<file path="src/rtl/mult_arbiter.sv">
// Four-way round-robin front end for a single shared 8x8 multiplier.
// One operation is in flight at a time: grant, wait MUL_LAT cycles, hold the result until it is accepted.
module mult_arbiter #(
   parameter int unsigned MUL_LAT = 1,
   parameter logic [15:0] MUL_M   = 16'h0000
) (
   input  logic        clk,
   input  logic        rst_n,
   input  logic [3:0]  req,
   input  logic [31:0] a_in,
   input  logic [31:0] b_in,
   output logic [3:0]  gnt,
   output logic [7:0]  mul_a,
   output logic [7:0]  mul_b,
   output logic [15:0] mul_m,
   input  logic [16:0] mul_res,
   output logic        res_valid,
   output logic [15:0] res_data,
   output logic [1:0]  res_id,
   input  logic        res_ready,
   output logic        busy,
   output logic        ovf_err
);

   typedef enum logic [1:0] {IDLE, WAIT, HOLD} state_t;

   localparam logic [3:0] CNT_INIT = 4'(MUL_LAT - 1);

   state_t     state;
   state_t     state_next;
   logic [1:0] ptr;
   logic [1:0] winner;
   logic [1:0] idx;
   logic       found;
   logic [3:0] cnt;

   assign mul_m = MUL_M;

   // Search starts just after the previous winner, so the last one served has lowest priority.
   always_comb begin
      winner = ptr;
      found  = 1'b0;
      idx    = 2'd0;
      for (int k = 1; k <= 4; k++) begin
         idx = ptr + 2'(k);
         if (!found && req[idx]) begin
            winner = idx;
            found  = 1'b1;
         end
      end
   end

   always_comb begin
      state_next = state;
      case (state)
         IDLE:    if (req != 4'b0000) state_next = WAIT;
         WAIT:    if (cnt == 4'd0)    state_next = HOLD;
         HOLD:    if (res_ready)      state_next = IDLE;
         default:                     state_next = IDLE;
      endcase
   end

   always_ff @(posedge clk) begin
      if (!rst_n) state <= IDLE;
      else        state <= state_next;
   end

   // busy follows the next state so it is a flop that lines up with the state register.
   always_ff @(posedge clk) begin
      if (!rst_n) begin
         ptr       <= 2'd3;
         cnt       <= 4'd0;
         gnt       <= 4'b0000;
         mul_a     <= 8'h00;
         mul_b     <= 8'h00;
         res_valid <= 1'b0;
         res_data  <= 16'h0000;
         res_id    <= 2'd0;
         busy      <= 1'b0;
         ovf_err   <= 1'b0;
      end else begin
         gnt  <= 4'b0000;
         busy <= (state_next != IDLE);
         case (state)
            IDLE: begin
               if (req != 4'b0000) begin
                  gnt    <= 4'b0001 << winner;
                  mul_a  <= a_in[{winner, 3'b000} +: 8];
                  mul_b  <= b_in[{winner, 3'b000} +: 8];
                  res_id <= winner;
                  ptr    <= winner;
                  cnt    <= CNT_INIT;
               end
            end
            WAIT: begin
               if (cnt != 4'd0) begin
                  cnt <= cnt - 4'd1;
               end else begin
                  res_data  <= mul_res[15:0];
                  res_valid <= 1'b1;
                  if (mul_res[16]) ovf_err <= 1'b1;
               end
            end
            HOLD: begin
               if (res_ready) res_valid <= 1'b0;
            end
            default: ;
         endcase
      end
   end

endmodule

</file>
<file path="config.mk">
export PLATFORM = asap7
export DESIGN_NAME = mult_arbiter
export DESIGN_NICKNAME = d
export VERILOG_FILES = /design/src/rtl/mult_arbiter.sv
export SDC_FILE = /design/constraint.sdc
export NUM_CORES = 1
export LEC_CHECK = 0
export BUFFER_PORTS_ARGS = -buffer_cell BUFx4_ASAP7_75t_R
export CELL_PAD_IN_SITES_DETAIL_PLACEMENT = 0
export CELL_PAD_IN_SITES_GLOBAL_PLACEMENT = 2
export CORE_MARGIN = 1
export CORE_UTILIZATION = 28
export CORNER = WC
export DETAILED_ROUTE_END_ITERATION = 10
export PLACE_DENSITY_LB_ADDON = 0.1
export SYNTH_ARGS = -nofsm -noshare
export SYNTH_HDL_FRONTEND = slang
export SYNTH_SLANG_ARGS = --single-unit
</file>
<file path="constraint.sdc">
# times in ps, capacitances in fF
create_clock -name clk -period 500 [get_ports clk]
set_input_delay 25 -clock clk [delete_from_list [all_inputs] [get_ports clk]]
set_output_delay 25 -clock clk [all_outputs]
set_load 5 [all_outputs]
</file>
<file path="asap7_excerpts/config.mk">
# From asap7/config.mk (excerpt)
# The design's config.mk overrides what is set with ?=.
export DONT_USE_CELLS          = *x1p*_ASAP7* *xp*_ASAP7*
export DONT_USE_CELLS          += SDF* ICG*
export IO_PLACER_H             ?= M4
export IO_PLACER_V             ?= M5
export MIN_ROUTING_LAYER       ?= M2
export MIN_CLK_ROUTING_LAYER   ?= M4
export MAX_ROUTING_LAYER       ?= M7
</file>
<file path="asap7_excerpts/tech.lef">
# From asap7/lef/asap7_tech_1x_201209.lef (excerpt)
LAYER M1
  TYPE ROUTING ;
  DIRECTION VERTICAL ;
  PITCH 0.036 ;
  WIDTH 0.018 ;
END M1
LAYER M2
  TYPE ROUTING ;
  DIRECTION HORIZONTAL ;
  WIDTH 0.018 ;
  PITCH 0.045 0.036 ;
END M2
LAYER M3
  TYPE ROUTING ;
  DIRECTION VERTICAL ;
  PITCH 0.036 ;
  WIDTH 0.018 ;
END M3
LAYER M4
  TYPE ROUTING ;
  DIRECTION HORIZONTAL ;
  PITCH 0.048 ;
  WIDTH 0.024 ;
END M4
LAYER M5
  TYPE ROUTING ;
  DIRECTION VERTICAL ;
  PITCH 0.048 ;
  WIDTH 0.024 ;
END M5
LAYER M6
  TYPE ROUTING ;
  DIRECTION HORIZONTAL ;
  PITCH 0.064 ;
  WIDTH 0.032 ;
END M6
LAYER M7
  TYPE ROUTING ;
  DIRECTION VERTICAL ;
  PITCH 0.064 ;
  WIDTH 0.032 ;
  TYPE ROUTING ;
  DIRECTION VERTICAL ;
END M7
# From asap7/lef/asap7sc7p5t_28_R_1x_220121a.lef (excerpt)
SITE asap7sc7p5t
  CLASS CORE ;
  SIZE 0.054 BY 0.270 ;
END asap7sc7p5t
</file>
<file path="asap7_excerpts/setRC.tcl">
# From asap7/setRC.tcl (excerpt)
# Resistance in kohm and capacitance in fF, per um of wire. Final timing uses extracted values instead.
set_layer_rc -layer M2 -resistance 4.62311E-02 -capacitance 1.84542E-01
set_layer_rc -layer M3 -resistance 3.63251E-02 -capacitance 1.53955E-01
set_layer_rc -layer M4 -resistance 2.03083E-02 -capacitance 1.89434E-01
set_layer_rc -layer M5 -resistance 1.93005E-02 -capacitance 1.71593E-01
set_layer_rc -layer M6 -resistance 1.18619E-02 -capacitance 1.76146E-01
set_layer_rc -layer M7 -resistance 1.25311E-02 -capacitance 1.47030E-01
set_wire_rc -signal -resistance 3.23151E-02 -capacitance 1.73323E-01
set_wire_rc -clock -resistance 5.13971E-02 -capacitance 1.44549E-01
</file>
<file path="asap7_excerpts/cells.lib">
/* Parts of the Liberty data used for synthesis and timing (excerpt, values as in the source).
   Cells: for some kinds of gate, the type with the most total area after synthesis of run 1. It
   also covers part of the worst setup path after synthesis of run 1. Delay tables are given for
   some arcs of that path, cut to the rows and columns near its slews and loads. Of an arc's
   conditions, only those that set its delay on the path are kept. The other tables are samples, cut
   to their first index points. Units and nominal conditions, the same in each file, are given once.
   Other cells, attributes and tables are omitted. */
/* asap7/lib/NLDM/asap7sc7p5t_AO_RVT_SS_nldm_211120.lib.gz */
library (asap7sc7p5t_AO_RVT_SS_nldm_211120) {
  delay_model : table_lookup;
  capacitive_load_unit (1,ff);
  leakage_power_unit : "1pW";
  time_unit : "1ps";
  voltage_unit : "1V";
  input_threshold_pct_fall : 50;
  input_threshold_pct_rise : 50;
  nom_temperature : 100;
  nom_voltage : 0.63;
  output_threshold_pct_fall : 50;
  output_threshold_pct_rise : 50;
  slew_lower_threshold_pct_fall : 10;
  slew_lower_threshold_pct_rise : 10;
  slew_upper_threshold_pct_fall : 90;
  slew_upper_threshold_pct_rise : 90;
  operating_conditions (PVT_0P63V_100C) {
    process : 1;
    temperature : 100;
    voltage : 0.63;
  }
  lu_table_template (delay_template_7x7_x1) {
    variable_1 : input_net_transition;
    variable_2 : total_output_net_capacitance;
  }
  cell (AO21x1_ASAP7_75t_R) {
    area : 0.08748;
    leakage_power () {
      value : 1595.57;
    }
    pin (Y) {
      direction : output;
      function : "(A1 * A2) + (B)";
    }
    pin (A1) {
      direction : input;
      capacitance : 0.514506;
    }
    pin (A2) {
      direction : input;
      capacitance : 0.528252;
    }
    pin (B) {
      direction : input;
      capacitance : 0.529141;
    }
  }
  cell (AOI221x1_ASAP7_75t_R) {
    area : 0.20412;
    pin (Y) {
      direction : output;
      function : "(!A1 * !B1 * !C) + (!A1 * !B2 * !C) + (!A2 * !B1 * !C) + (!A2 * !B2 * !C)";
      timing () {
        related_pin : "B1";
        timing_sense : negative_unate;
        timing_type : combinational;
        when : "(A1 * !A2 * B2 * !C)";
        cell_rise (delay_template_7x7_x1) {
          index_1 ("20, 40");
          index_2 ("2.88, 5.76");
          values ( \
            "43.8087, 71.1781", \
            "48.4368, 75.8999" \
          );
        }
      }
    }
    pin (A1) {
      direction : input;
      capacitance : 0.820883;
    }
    pin (A2) {
      direction : input;
      capacitance : 0.775728;
    }
    pin (B1) {
      direction : input;
      capacitance : 0.822134;
    }
    pin (B2) {
      direction : input;
      capacitance : 0.782233;
    }
    pin (C) {
      direction : input;
      capacitance : 0.816621;
    }
  }
}
/* asap7/lib/NLDM/asap7sc7p5t_INVBUF_RVT_SS_nldm_220122.lib.gz */
library (asap7sc7p5t_INVBUF_RVT_SS_nldm_211120) {
  lu_table_template (delay_template_7x7_x1) {
    variable_1 : input_net_transition;
    variable_2 : total_output_net_capacitance;
  }
  cell (BUFx2_ASAP7_75t_R) {
    area : 0.0729;
    leakage_power () {
      value : 1885.9;
    }
    pin (Y) {
      direction : output;
      function : "A";
    }
    pin (A) {
      direction : input;
      capacitance : 0.5065;
    }
  }
  cell (BUFx3_ASAP7_75t_R) {
    area : 0.08748;
    pin (Y) {
      direction : output;
      function : "A";
      timing () {
        related_pin : "A";
        timing_sense : positive_unate;
        timing_type : combinational;
        cell_rise (delay_template_7x7_x1) {
          index_1 ("80, 160, 320");
          index_2 ("1.44, 2.88, 5.76");
          values ( \
            "43.5504, 47.4832, 54.324", \
            "57.0291, 61.3566, 68.4197", \
            "75.1665, 80.082, 87.7301" \
          );
        }
      }
    }
    pin (A) {
      direction : input;
      capacitance : 0.587707;
    }
  }
  cell (INVx1_ASAP7_75t_R) {
    area : 0.04374;
    leakage_power () {
      value : 707.158;
    }
    pin (Y) {
      direction : output;
      function : "!A";
    }
    pin (A) {
      direction : input;
      capacitance : 0.578766;
    }
  }
}
/* asap7/lib/NLDM/asap7sc7p5t_SEQ_RVT_SS_nldm_220123.lib */
library (asap7sc7p5t_SEQ_RVT_SS_nldm_220123) {
  lu_table_template (delay_template_7x7) {
    variable_1 : input_net_transition;
    variable_2 : total_output_net_capacitance;
  }
  power_lut_template (passive_power_template_7x1) {
    variable_1 : input_transition_time;
  }
  cell (DFFHQNx1_ASAP7_75t_R) {
    area : 0.2916;
    leakage_power () {
      value : 3148.24;
    }
    pin (QN) {
      direction : output;
      function : "IQN";
      timing () {
        related_pin : "CLK";
        timing_sense : non_unate;
        timing_type : rising_edge;
        cell_fall (delay_template_7x7) {
          index_1 ("5, 10");
          index_2 ("0.72, 1.44");
          values ( \
            "68.9433, 77.2515", \
            "70.7562, 79.0601" \
          );
        }
      }
    }
    pin (CLK) {
      direction : input;
      capacitance : 0.446638;
      internal_power () {
        when : "(!D * !QN)";
        fall_power (passive_power_template_7x1) {
          index_1 ("5, 10");
          values ( \
            "0.451302, 0.449199" \
          );
        }
      }
    }
    pin (D) {
      direction : input;
      capacitance : 0.524726;
    }
    ff (IQN,IQNN) {
      clocked_on : "CLK";
      next_state : "!D";
    }
  }
}
/* asap7/lib/NLDM/asap7sc7p5t_SIMPLE_RVT_SS_nldm_211120.lib.gz */
library (asap7sc7p5t_SIMPLE_RVT_SS_nldm_211120) {
  lu_table_template (delay_template_7x7_x1) {
    variable_1 : input_net_transition;
    variable_2 : total_output_net_capacitance;
  }
  cell (AND2x2_ASAP7_75t_R) {
    area : 0.08748;
    leakage_power () {
      value : 2258.46;
    }
    pin (Y) {
      direction : output;
      function : "(A * B)";
    }
    pin (A) {
      direction : input;
      capacitance : 0.447496;
    }
    pin (B) {
      direction : input;
      capacitance : 0.490388;
    }
  }
  cell (AND3x1_ASAP7_75t_R) {
    area : 0.08748;
    pin (Y) {
      direction : output;
      function : "(A * B * C)";
      timing () {
        related_pin : "C";
        timing_sense : positive_unate;
        timing_type : combinational;
        cell_rise (delay_template_7x7_x1) {
          index_1 ("10, 20, 40");
          index_2 ("1.44, 2.88");
          values ( \
            "41.2775, 51.5243", \
            "43.3285, 53.571", \
            "47.1267, 57.3482" \
          );
        }
      }
    }
    pin (A) {
      direction : input;
      capacitance : 0.548668;
    }
    pin (B) {
      direction : input;
      capacitance : 0.511133;
    }
    pin (C) {
      direction : input;
      capacitance : 0.510343;
    }
  }
}
</file>
* Cells and area after synthesis of run 1, for the excerpt's cell types
** Cells by type
- DFFHQNx1 :: number 49, area 14.288 µm²
- AND2x2 :: number 52, area 4.549 µm²
- AO21x1 :: number 43, area 3.762 µm²
- BUFx2 :: number 47, area 3.426 µm²
- INVx1 :: number 50, area 2.187 µm²
- AND3x1 :: number 18, area 1.575 µm²
- BUFx3 :: number 3, area 0.262 µm²
- AOI221x1 :: number 1, area 0.204 µm²
- other types (19) :: number 76, area 8.981 µm²
- all cells :: number 339, area 39.235 µm²

* Slew, load and delay along the worst setup path after synthesis of run 1
No wires, ideal clock.
** Start of the path
- Path kind :: register to register
- Clock arrival at the launching flip-flop :: 0.0 ps
** Arcs
- DFFHQNx1 :: pins CLK->QN, edge in and out rise->fall, input transition 0.0 ps, fanout 1, load 1.12 fF, arc delay 71.7 ps, arrival at the output 71.7 ps
- BUFx6f :: pins A->Y, edge in and out fall->fall, input transition 35.8 ps, fanout 8, load 5.38 fF, arc delay 37.2 ps, arrival at the output 108.9 ps
- AND2x4 :: pins A->Y, edge in and out fall->fall, input transition 16.9 ps, fanout 1, load 0.53 fF, arc delay 28.9 ps, arrival at the output 137.8 ps
- AO21x1 :: pins B->Y, edge in and out fall->fall, input transition 9.4 ps, fanout 2, load 1.31 fF, arc delay 36.2 ps, arrival at the output 174.0 ps
- AOI221x1 :: pins B1->Y, edge in and out fall->rise, input transition 20.9 ps, fanout 6, load 3.13 fF, arc delay 46.4 ps, arrival at the output 220.5 ps
- BUFx3 :: pins A->Y, edge in and out rise->rise, input transition 80.4 ps, fanout 10, load 5.27 fF, arc delay 53.2 ps, arrival at the output 273.7 ps
- AND3x1 :: pins C->Y, edge in and out rise->rise, input transition 33.0 ps, fanout 6, load 2.74 fF, arc delay 55.0 ps, arrival at the output 328.7 ps
- AO221x1 :: pins B1->Y, edge in and out rise->rise, input transition 48.4 ps, fanout 1, load 0.52 fF, arc delay 45.3 ps, arrival at the output 374.0 ps
** End of the path
- Arrival :: 374.0 ps
- Required time :: 470.2 ps
- Setup slack :: 96.2 ps

==> summary.md, run 1 <==
| Metric | Value |
|---|---|
| Status | `finished, final reports clean` |
| Gate count of the mapped netlist | `339` |
| Post-cts sizing count | `0` |
| Per-cell routed wire length | `between 1.5 and 2 um` |
| Cell taking the most area after synthesis | `DFFHQNx1` |
| Cell area after synthesis | `39.2 um^2` |
| Die X-Extent | `13.8 um` |
| Switch share | `roughly 36%` |
| Area grow syn2layout | `39.1%` |
| Fin crit share | `91.6%` |
| M2 wire length | `360 um` |
| Ant diodes | `0` |
| Clock root cell | `BUFx4` |
| Worst min path class | `input pin to flop` |
| Switch Pwr | `159 uW` |
| Final Hold Viols | `0` |
| H-tree depth | `2` |
| Setup tns final | `0 ps` |
| Setup violation total in the final timing report | `0` |
| IO buf count | `128` |
| M3 wire len | `about 450 um` |
| Clk sink count | `49` |
| Syn. warnings | `1` |
| Unique cell type count in the Yosys netlist | `27` |
| Die Span Y | `13.8 um` |
| Grt total ovfl | `0` |
| Share of cells above drive strength 1 | `54.0%` |
| Final nets | `550` |
| DRC viols | `0` |
| Number of global-route vias before repair | `3308` |
| Power per cell area | `8160 nW/um^2` |
| Final Util | `39.9%` |
| Power Internal | `roughly 290 uW` |
| Reg clk slew, reported paths | `45 ps` |
| Post-synth top cells | `AND2x2, INVx1, DFFHQNx1` |
| Slew HR | `about 38%` |
| Antenna Nets Post-Route | `0` |
| Pwr Total | `between 400 and 500 uW` |
| Avg Cell Area, Syn | `0.116 um^2` |
| Most used DFF post-synth | `DFFHQNx1` |
| Yosys reg bits | `49` |
| TritonCTS buffer count | `5` |
| Initial DRT Pass Iterations | `4` |
| Logic pwr share | `51.7%` |
| Max Clock Freq | `2.18 GHz` |
| Peak supply drop | `0.00234 V` |
| Clk Latency, worst-skew pair | `85 ps` |
| Clock power share | `15.6%` |
| Wirelength, routed | `between 900 and 1000 um` |
| Synth top area share | `a little over a third` |
| Worst Tran Pin Value | `199 ps` |
| Final Skew | `5.70 ps` |
| Worst Path Arrival | `approximately 520 ps` |
| CTS tree | `done` |
| Max cap viols | `0` |
| CP endpoint kind | `flop` |
| Non-Filler Instances | `549` |
| Routed via count | `3184` |
| Leakage power | `734 nW` |
| Synth area leaders | `DFFHQNx1, AND2x2, AO21x1` |
| I/O Pins | `145` |
| Placed Cells | `523` |
| Startpoint types | `flop` |
| Initial core utilization | `28.7%` |
| Post-synthesis async set-or-reset flop share | `0%` |
| RSZ-0062 raised after global routing | `no` |
| Core area | `about 140 um^2` |
| Most frequent cell after synthesis | `AND2x2` |
| Global-route wire length before repair | `between 1500 and 2000 um` |
| CP max FO | `14` |
| Clk buf depth | `2` |
| Vias per Instance | `5.80` |
| Initial drt markers | `55` |
| HPWL after DPL | `764 um` |
| Row cnt | `43` |
| Die area | `approximately 190 um^2` |
| Crit path kind | `flop to flop` |
| Cts hold-fix bufs | `18` |
| Post-CTS setup buffer count | `0` |
| Worst EP required | `564 ps` |
| Largest net degree at the start of global routing | `35` |
| Seq/Total Area, Yosys | `~36%` |
| Placer Congestion | `0.528` |
| GRT Util Overall | `6.44%` |
| Sequential power share | `32.7%` |
| Crit path time final | `between 400 and 500 ps` |
| DR WL M4 | `87 um` |
| Fin. max-slew vios | `0` |
## critical path, stage by stage, from the launching register on
cell      delay (ps)
DFFHQNx1         125
AND2x4            51
AO21x1            38
AOI221x1          44
BUFx2             72
AND2x2            44
AO21x1            22
AO221x1           37
## registers in the layout, summed over array words and instances, names as in the netlist, 2 cells and up
register and cells:
cnt 4, gnt 4, mul_a 8, mul_b 8
ptr 2, res_data 16, res_id 2, state 2
## final cells by class
class | count | area [um^2]
multi-input cells | 187 | 18.7
flip-flops and latches | 49 | 14.3
inverters | 50 | 2.19
repair buffers | 153 | 14.9
clock inverters | 1 | 0.117
tie cells | 16 | 0.700
well taps | 86 | 2.51
clock buffers | 7 | 1.15
fillers | 689 | 82.1
## power groups by stage
stage          Sequential (mW)  Combinational [mW]  Clock [mW]
4_1_cts                  0.146               0.233      0.0712
6_report                 0.146               0.230      0.0693
3_3_place_gp             0.150               0.230           0
3_5_place_dp             0.150               0.231           0
5_1_grt                  0.147               0.243      0.0736
2_1_floorplan            0.147               0.182           0
## metal layers
metal,GRT usage [%],vias up,part of all wire (%)
M1,-,1323,-
M2,12.9,1578,37
M3,12.2,198,46
M4,2.82,85,8.9
M5,3.81,0,8.9
M6,0,0,0
M7,0,-,0
## worst paths after layout
path | depth (start not counted) | slack, ps | end | startpoint
hold / removal | 3 | 3 | ovf_err | mul_res[16]
hold reg to reg | 1 | 86 | res_id[1] | res_id[1]
setup reg to reg | 7 | 42 | mul_a[4] | ptr[1]
setup / recovery | 7 | 42 | mul_a[4] | ptr[1]
## stage by stage
stage               setup WS (ps)  cell area, um^2  hold slack, ps
global route                 24.9             54.6           0.649
finish                       42.0             54.6            2.60
global placement             51.3             52.0            82.3
detailed placement           42.9             52.0            80.9
floorplan                    96.2             39.9            45.2
CTS                          39.6             54.6            1.19
## cell families after synthesis
| group | share of synthesized area, % |
|---|---|
| other | 0.111 |
| AND/OR/NAND/NOR | 20.0 |
| AO/OA/AOI/OAI | 27.4 |
| flip-flops | 36.4 |
| buffers and inverters | 15.7 |
| XOR/XNOR | 0.409 |
## placed cells by master, fill, tap and decap left out, types with 2 or more instances in the layout
master / instances
NAND2x1: 6
TIELOx1: 16
NOR2x1: 2
OA21x2: 15
OA211x2: 17
DFFHQNx1: 49
BUFx2: 25
AO221x1: 16
AND2x4: 2
AND2x2: 52
OAI21x1: 2
AND3x1: 18
BUFx4: 133
AO21x1: 43
OR3x1: 3
AOI21x1: 2
INVx1: 50
(Power assumes the default switching activity.)
==> inputs of run 2 (changes only) <==
Settings changed: CELL_PAD_IN_SITES_DETAIL_PLACEMENT 0 to 1, CELL_PAD_IN_SITES_GLOBAL_PLACEMENT 2 to 1, CORE_UTILIZATION 28 to 30.
==> run 2 against run 1 <==
  * Global-route usage rose by 0.19 points
  * Largest cell class unchanged
  * Critical path type unchanged
  * Critical endpoint unchanged
  * Routed wire length fell by 0.51%
  * Sequential power barely moved
  * Maximum frequency rose by 1.5%
  * Largest power group unchanged
==> summary.md, run 2 (synthesis gave the netlist of run 1 again) <==
| Metric | Value |
|---|---|
| Status | `finished, final reports clean` |
| Die Span Y | `between 10 and 15 um` |
| Worst Tran Pin Value | `205 ps` |
| Clk sink count | `49` |
| Initial core utilization | `between 30% and 40%` |
| Crit path time final | `451 ps` |
| CTS tree | `done` |
| Logic pwr share | `54.3%` |
| CP endpoint kind | `flop` |
| Fill count | `891` |
| Power per cell area | `7820 nW/um^2` |
| Per-cell routed wire length | `between 1.5 and 2 um` |
| Peak supply drop | `0.00142 V` |
| Commonest non-fill, non-tap cell in the layout | `BUFx4` |
| Max cap viols | `0` |
| Placer Congestion | `around 0.52` |
| Crit path kind | `flop to flop` |
| Register area | `~14 um^2` |
| Clk Latency, worst-skew pair | `84 ps` |
| Critical path's largest stage delay | `approximately 120 ps` |
| Area grow syn2layout | `37.3%` |
| Initial DRT Pass Iterations | `3` |
| Non-Filler Instances | `545` |
| RR Endpoint | `mul_a[4]` |
| Area of the multi-input gates | `between 15 and 20 um^2` |
| Cts hold-fix bufs | `18` |
| Ant diodes | `0` |
| Grt total ovfl | `0` |
| I/O Pins | `145` |
| Initial drt markers | `62` |
| Switch share | `36.7%` |
| Placed Cells | `519` |
| Antenna Nets Post-Route | `0` |
| Critical Path Sink | `mul_a[4]` |
| H-tree depth | `2` |
| CP max FO | `23` |
| Switch Pwr | `154 uW` |
| Startpoint types | `flop` |
| Largest net degree at the start of global routing | `35` |
| Clock root cell | `BUFx4` |
| Clock power share | `11.1%` |
| RSZ-0062 raised after global routing | `no` |
| Reg clk slew, reported paths | `41 ps` |
| HPWL after DPL | `759 um` |
| Routed via count | `between 3000 and 4000` |
| CP cell instances | `AND2x4 > AO21x1 > AO221x2 > AND2x2 > OA21x2 > AO221x1` |
| DRC viols | `0` |
| Final Skew | `5.74 ps` |
| Crit path launch | `ptr[1]` |
| Regs by FF count | `res_data: 16 flops, mul_a: 8 flops, mul_b: 8 flops` |
| Final Hold Viols | `0` |
| Most frequent cells in the layout | `BUFx4, AND2x2, INVx1` |
| Slew HR | `about 36%` |
| IO buf count | `128` |
| Wirelength, routed | `977 um` |
| Row cnt | `42` |
| Worst Path Arrival | `532 ps` |
| Global-route wire length before repair | `1530 um` |
| Fin. max-slew vios | `0` |
| Critical R2R Launch | `ptr[1]` |
| Leakage power | `720 nW` |
| Core area | `about 130 um^2` |
| Fin crit share | `approximately nine tenths` |
| Power Internal | `~270 uW` |
| Post-CTS setup buffer count | `0` |
| GRT Util Overall | `6.63%` |
| Number of flip-flops in the largest register | `16` |
| Number of global-route vias before repair | `roughly 3400` |
| Die area | `181 um^2` |
| Worst min path class | `input pin to flop` |
| Setup tns final | `0 ps` |
| Die X-Extent | `~13 um` |
| Share of cells above drive strength 1 | `between 50 and 60%` |
| TritonCTS buffer count | `5` |
| Max Clock Freq | `2.22 GHz` |
| Clk buf depth | `2` |
| R2R Setup Slk | `49 ps` |
| Worst EP required | `a little under 600 ps` |
| Setup violation total in the final timing report | `0` |
| Biggest register | `res_data` |
| Slowest cell on the critical path | `DFFHQNx1` |
| Sequential power share | `34.6%` |
| Worst Reg2Reg Path Length in Cells | `6` |
| Vias per Instance | `5.83` |
| Pwr Total | `421 uW` |
| Final nets | `549` |
| Post-cts sizing count | `0` |
[run 2: cell types whose count changed in the layout (fill, tap and decap cells not counted), sizes merged]
cell  previous run  this run
BUF            160       159
INV             51        50
[run 2: stage by stage]
stage / hold slack, ps / cell area [um^2] / util [%] / setup WS (ps)
after floorplan: 45.2 / 39.9 / - / 96.2
after global placement: 80.9 / 51.8 / 40.1 / 58.3
after detailed placement: 81.0 / 51.8 / 40.1 / 50.0
after CTS: 2.70 / 53.8 / 41.6 / 47.2
after global routing: 6.33 / 53.9 / 41.7 / 29.8
final: 9.82 / 53.9 / 41.7 / 48.7
[run 2: layout make-up]
cell class | instances | share of cell area (%)
repair buffers | 152 | 27.5
flip-flops and latches | 49 | 26.5
multi-input cells | 187 | 34.8
tie cells | 16 | 1.30
clock buffers | 7 | 1.30
well taps | 84 | 4.55
inverters | 50 | 4.06
[run 2: critical path, delay by kind of cell (launching register included)]
kind	cells	cell delay (ps)
DFF	1	123
AOI/OAI and AO/OA	4	216
and+or+nand+nor	2	103
[run 2: power groups by stage]
stage          sequential (mW)  combinational [mW]  clock [mW]
2_1_floorplan            0.147               0.182           0
3_3_place_gp             0.150               0.229           0
3_5_place_dp             0.150               0.229           0
4_1_cts                  0.146               0.232      0.0486
5_1_grt                  0.147               0.241      0.0516
6_report                 0.146               0.229      0.0468
[run 2: layer usage]
| layer | up-vias | GRT usage, % | wire length (um) |
|---|---|---|---|
| M7 | - | 0 | 0 |
| M6 | 0 | 0 | 0 |
| M5 | 0 | 4.01 | 97 |
| M4 | 96 | 3.37 | 95 |
| M3 | 181 | 12.4 | 422 |
| M2 | 1579 | 13.0 | 361 |
| M1 | 1320 | - | - |
[run 2: worst min-delay path by stage]
stage	cells past startpoint	from	slack (ps)	end
4_1_cts	3	mul_res[16]	3	ovf_err
3_3_place_gp	3	res_ready	81	state[1]
5_1_grt	4	res_ready	6	state[1]
2_1_floorplan	2	res_ready	45	state[1]
3_5_place_dp	3	res_ready	81	state[1]
6_report	4	res_ready	10	state[1]
==> inputs of run 3 (changes only) <==
Settings changed: CORE_UTILIZATION 30 to 35.
==> run 3 against run 2 <==
  * Cell count is 0.92% higher
  * Final area is 1.8% higher
  * Register-to-register slack worse by 9.7 ps
  * Utilization is 9.1 points higher
  * Worst hold slack worse by 3.6 ps
  * Setup slack worse by 9.7 ps
  * Non-clock buffer count is 12 higher
  * Clock skew is 6.3 ps higher
  * Count of clock-buffer cells in the layout is 1 lower
  * Critical path depth is 1 lower
  * Combinational power hardly changed
  * Critical endpoint is now mul_a[5]
  * Largest power group unchanged
==> summary.md, run 3 (synthesis gave the netlist of run 1 again) <==
| Metric | Value |
|---|---|
| Status | `finished, final reports clean` |
| DR WL M4 | `about 71 um` |
| Final Util | `50.8%` |
| CP max FO | `23` |
| Reg clk slew, reported paths | `73 ps` |
| Post-cts sizing count | `0` |
| Setup violation total in the final timing report | `0` |
| Cts hold-fix bufs | `21` |
| M2 wire length | `361 um` |
| Per-cell routed wire length | `1.76 um` |
| Number of global-route vias before repair | `approximately 3500` |
| I/O Pins | `between 100 and 150` |
| Placer Congestion | `0.529` |
| Core area | `108 um^2` |
| IO buf count | `roughly 130` |
| Leakage power | `around 740 nW` |
| Row cnt | `38` |
| Crit path launch | `ptr[1]` |
| Ant diodes | `0` |
| CP endpoint kind | `flop` |
| Critical R2R Launch | `ptr[1]` |
| TritonCTS buffer count | `5` |
| Max cap viols | `0` |
| Final WS setup | `39.0 ps` |
| Clk buf depth | `2` |
| Commonest non-fill, non-tap cell in the layout | `BUFx4` |
| Worst Reg2Reg Path Length in Cells | `5` |
| Worst min path class | `input pin to flop` |
| Final Skew | `12.0 ps` |
| Global-route wire length before repair | `1600 um` |
| Final Hold Viols | `0` |
| H-tree depth | `2` |
| Top sig layer | `M5` |
| Share of cells above drive strength 1 | `55.1%` |
| Worst Tran Pin Value | `193 ps` |
| GRT Util Overall | `between 7 and 8%` |
| Die X-Extent | `approximately 13 um` |
| Grt total ovfl | `0` |
| Regs by FF count | `res_data: 16 flops, mul_a: 8 flops, mul_b: 8 flops` |
| Number of flip-flops in the largest register | `16` |
| Final nets | `561` |
| Crit path kind | `flop to flop` |
| Initial DRT Pass Iterations | `4` |
| Initial core utilization | `36.3%` |
| Vias per Instance | `5.95` |
| Die Span Y | `12.6 um` |
| Largest net degree at the start of global routing | `35` |
| Worst Path Arrival | `525 ps` |
| Fill count | `806` |
| Slew HR | `39.6%` |
| Initial drt markers | `99` |
| Worst EP required | `564 ps` |
| Hold Crit Endpoint | `ptr[1]` |
| RR Endpoint | `mul_a[5]` |
| Startpoint types | `flop` |
| Min-delay src | `rst_n` |
| Clk sink count | `49` |
| HPWL after DPL | `~750 um` |
| DP Worst Slack | `53.7 ps` |
| Non-Filler Instances | `between 500 and 600` |
| WHS Path Cells | `3` |
| Clock root cell | `BUFx2` |
| Crit path time final | `461 ps` |
| Post-CTS setup buffer count | `0` |
| Setup tns final | `0 ps` |
| Most frequent cells in the layout | `BUFx4, AND2x2, INVx1` |
| DRC viols | `0` |
| RSZ-0062 raised after global routing | `no` |
| Fin crit share | `92.2%` |
| Placed Cells | `512` |
| Power per cell area | `7900 nW/um^2` |
| M3 wire len | `462 um` |
| Min Hold Slack | `about 6.2 ps` |
| CTS tree | `done` |
| Antenna Nets Post-Route | `0` |
| Area grow syn2layout | `39.8%` |
| Wirelength, routed | `966 um` |
| Biggest register | `res_data` |
| Fin. max-slew vios | `0` |
| Max Clock Freq | `around 2.2 GHz` |
| R2R Setup Slk | `39 ps` |
| Clk Latency, worst-skew pair | `87 ps` |
| Die area | `roughly 160 um^2` |
| Routed via count | `3271` |
| Peak supply drop | `0.00350 V` |
run 3: changes by cell type in the layout (fill, tap and decap cells not counted):
cell    delta
BUFx6f     +1
BUFx3      -1
BUFx24     +1
BUFx4f     -1
INVx3      +1
BUFx2     +16
INVx5      +1
BUFx4      -5
run 3: layout make-up:
type / count / area (um^2) / area share (%)
Tie cell: 16 / 0.700 / 1.28
Multi-Input combinational cell: 187 / 18.7 / 34.1
Tap cell: 76 / 2.22 / 4.04
Clock buffer: 6 / 0.802 / 1.46
Clock inverter: 2 / 0.175 / 0.319
Sequential cell: 49 / 14.3 / 26.0
Inverter: 50 / 2.19 / 3.99
Timing Repair Buffer: 164 / 15.8 / 28.7
run 3: worst max-delay path by stage:
stage	end	slack, ps	depth (start not counted)
6_report	mul_a[5]	39	5
5_1_grt	mul_a[3]	15	5
4_1_cts	mul_a[5]	39	5
3_5_place_dp	mul_a[5]	54	5
3_3_place_gp	mul_a[4]	61	6
2_1_floorplan	mul_b[1]	96	7
run 3: worst max-delay path, cell delays in order (launching register included):
cell and delay (ps):
DFFHQNx1 132, INVx1 32, AO22x1 44, AO221x2 97, AND3x1 72, AO221x1 55
run 3: through the flow:
step / area (um^2) / power [mW]
finish: 54.9 / 0.433
floorplan: 39.9 / 0.329
detailed placement: 51.7 / 0.381
global placement: 51.7 / 0.379
global route: 54.9 / 0.451
CTS: 54.2 / 0.437
run 3: power by group:
part	total (mW)	internal, mW	switching, mW
clock	0.0559	0.0257	0.0302
combinational	0.232	0.114	0.116
sequential	0.146	0.135	0.0105
run 3: metal layers:
layer | track usage (%) | vias to the layer above
M7 | 0 | -
M6 | 0 | 0
M5 | 3.72 | 0
M4 | 2.59 | 90
M3 | 15.3 | 209
M2 | 15.1 | 1627
M1 | - | 1345
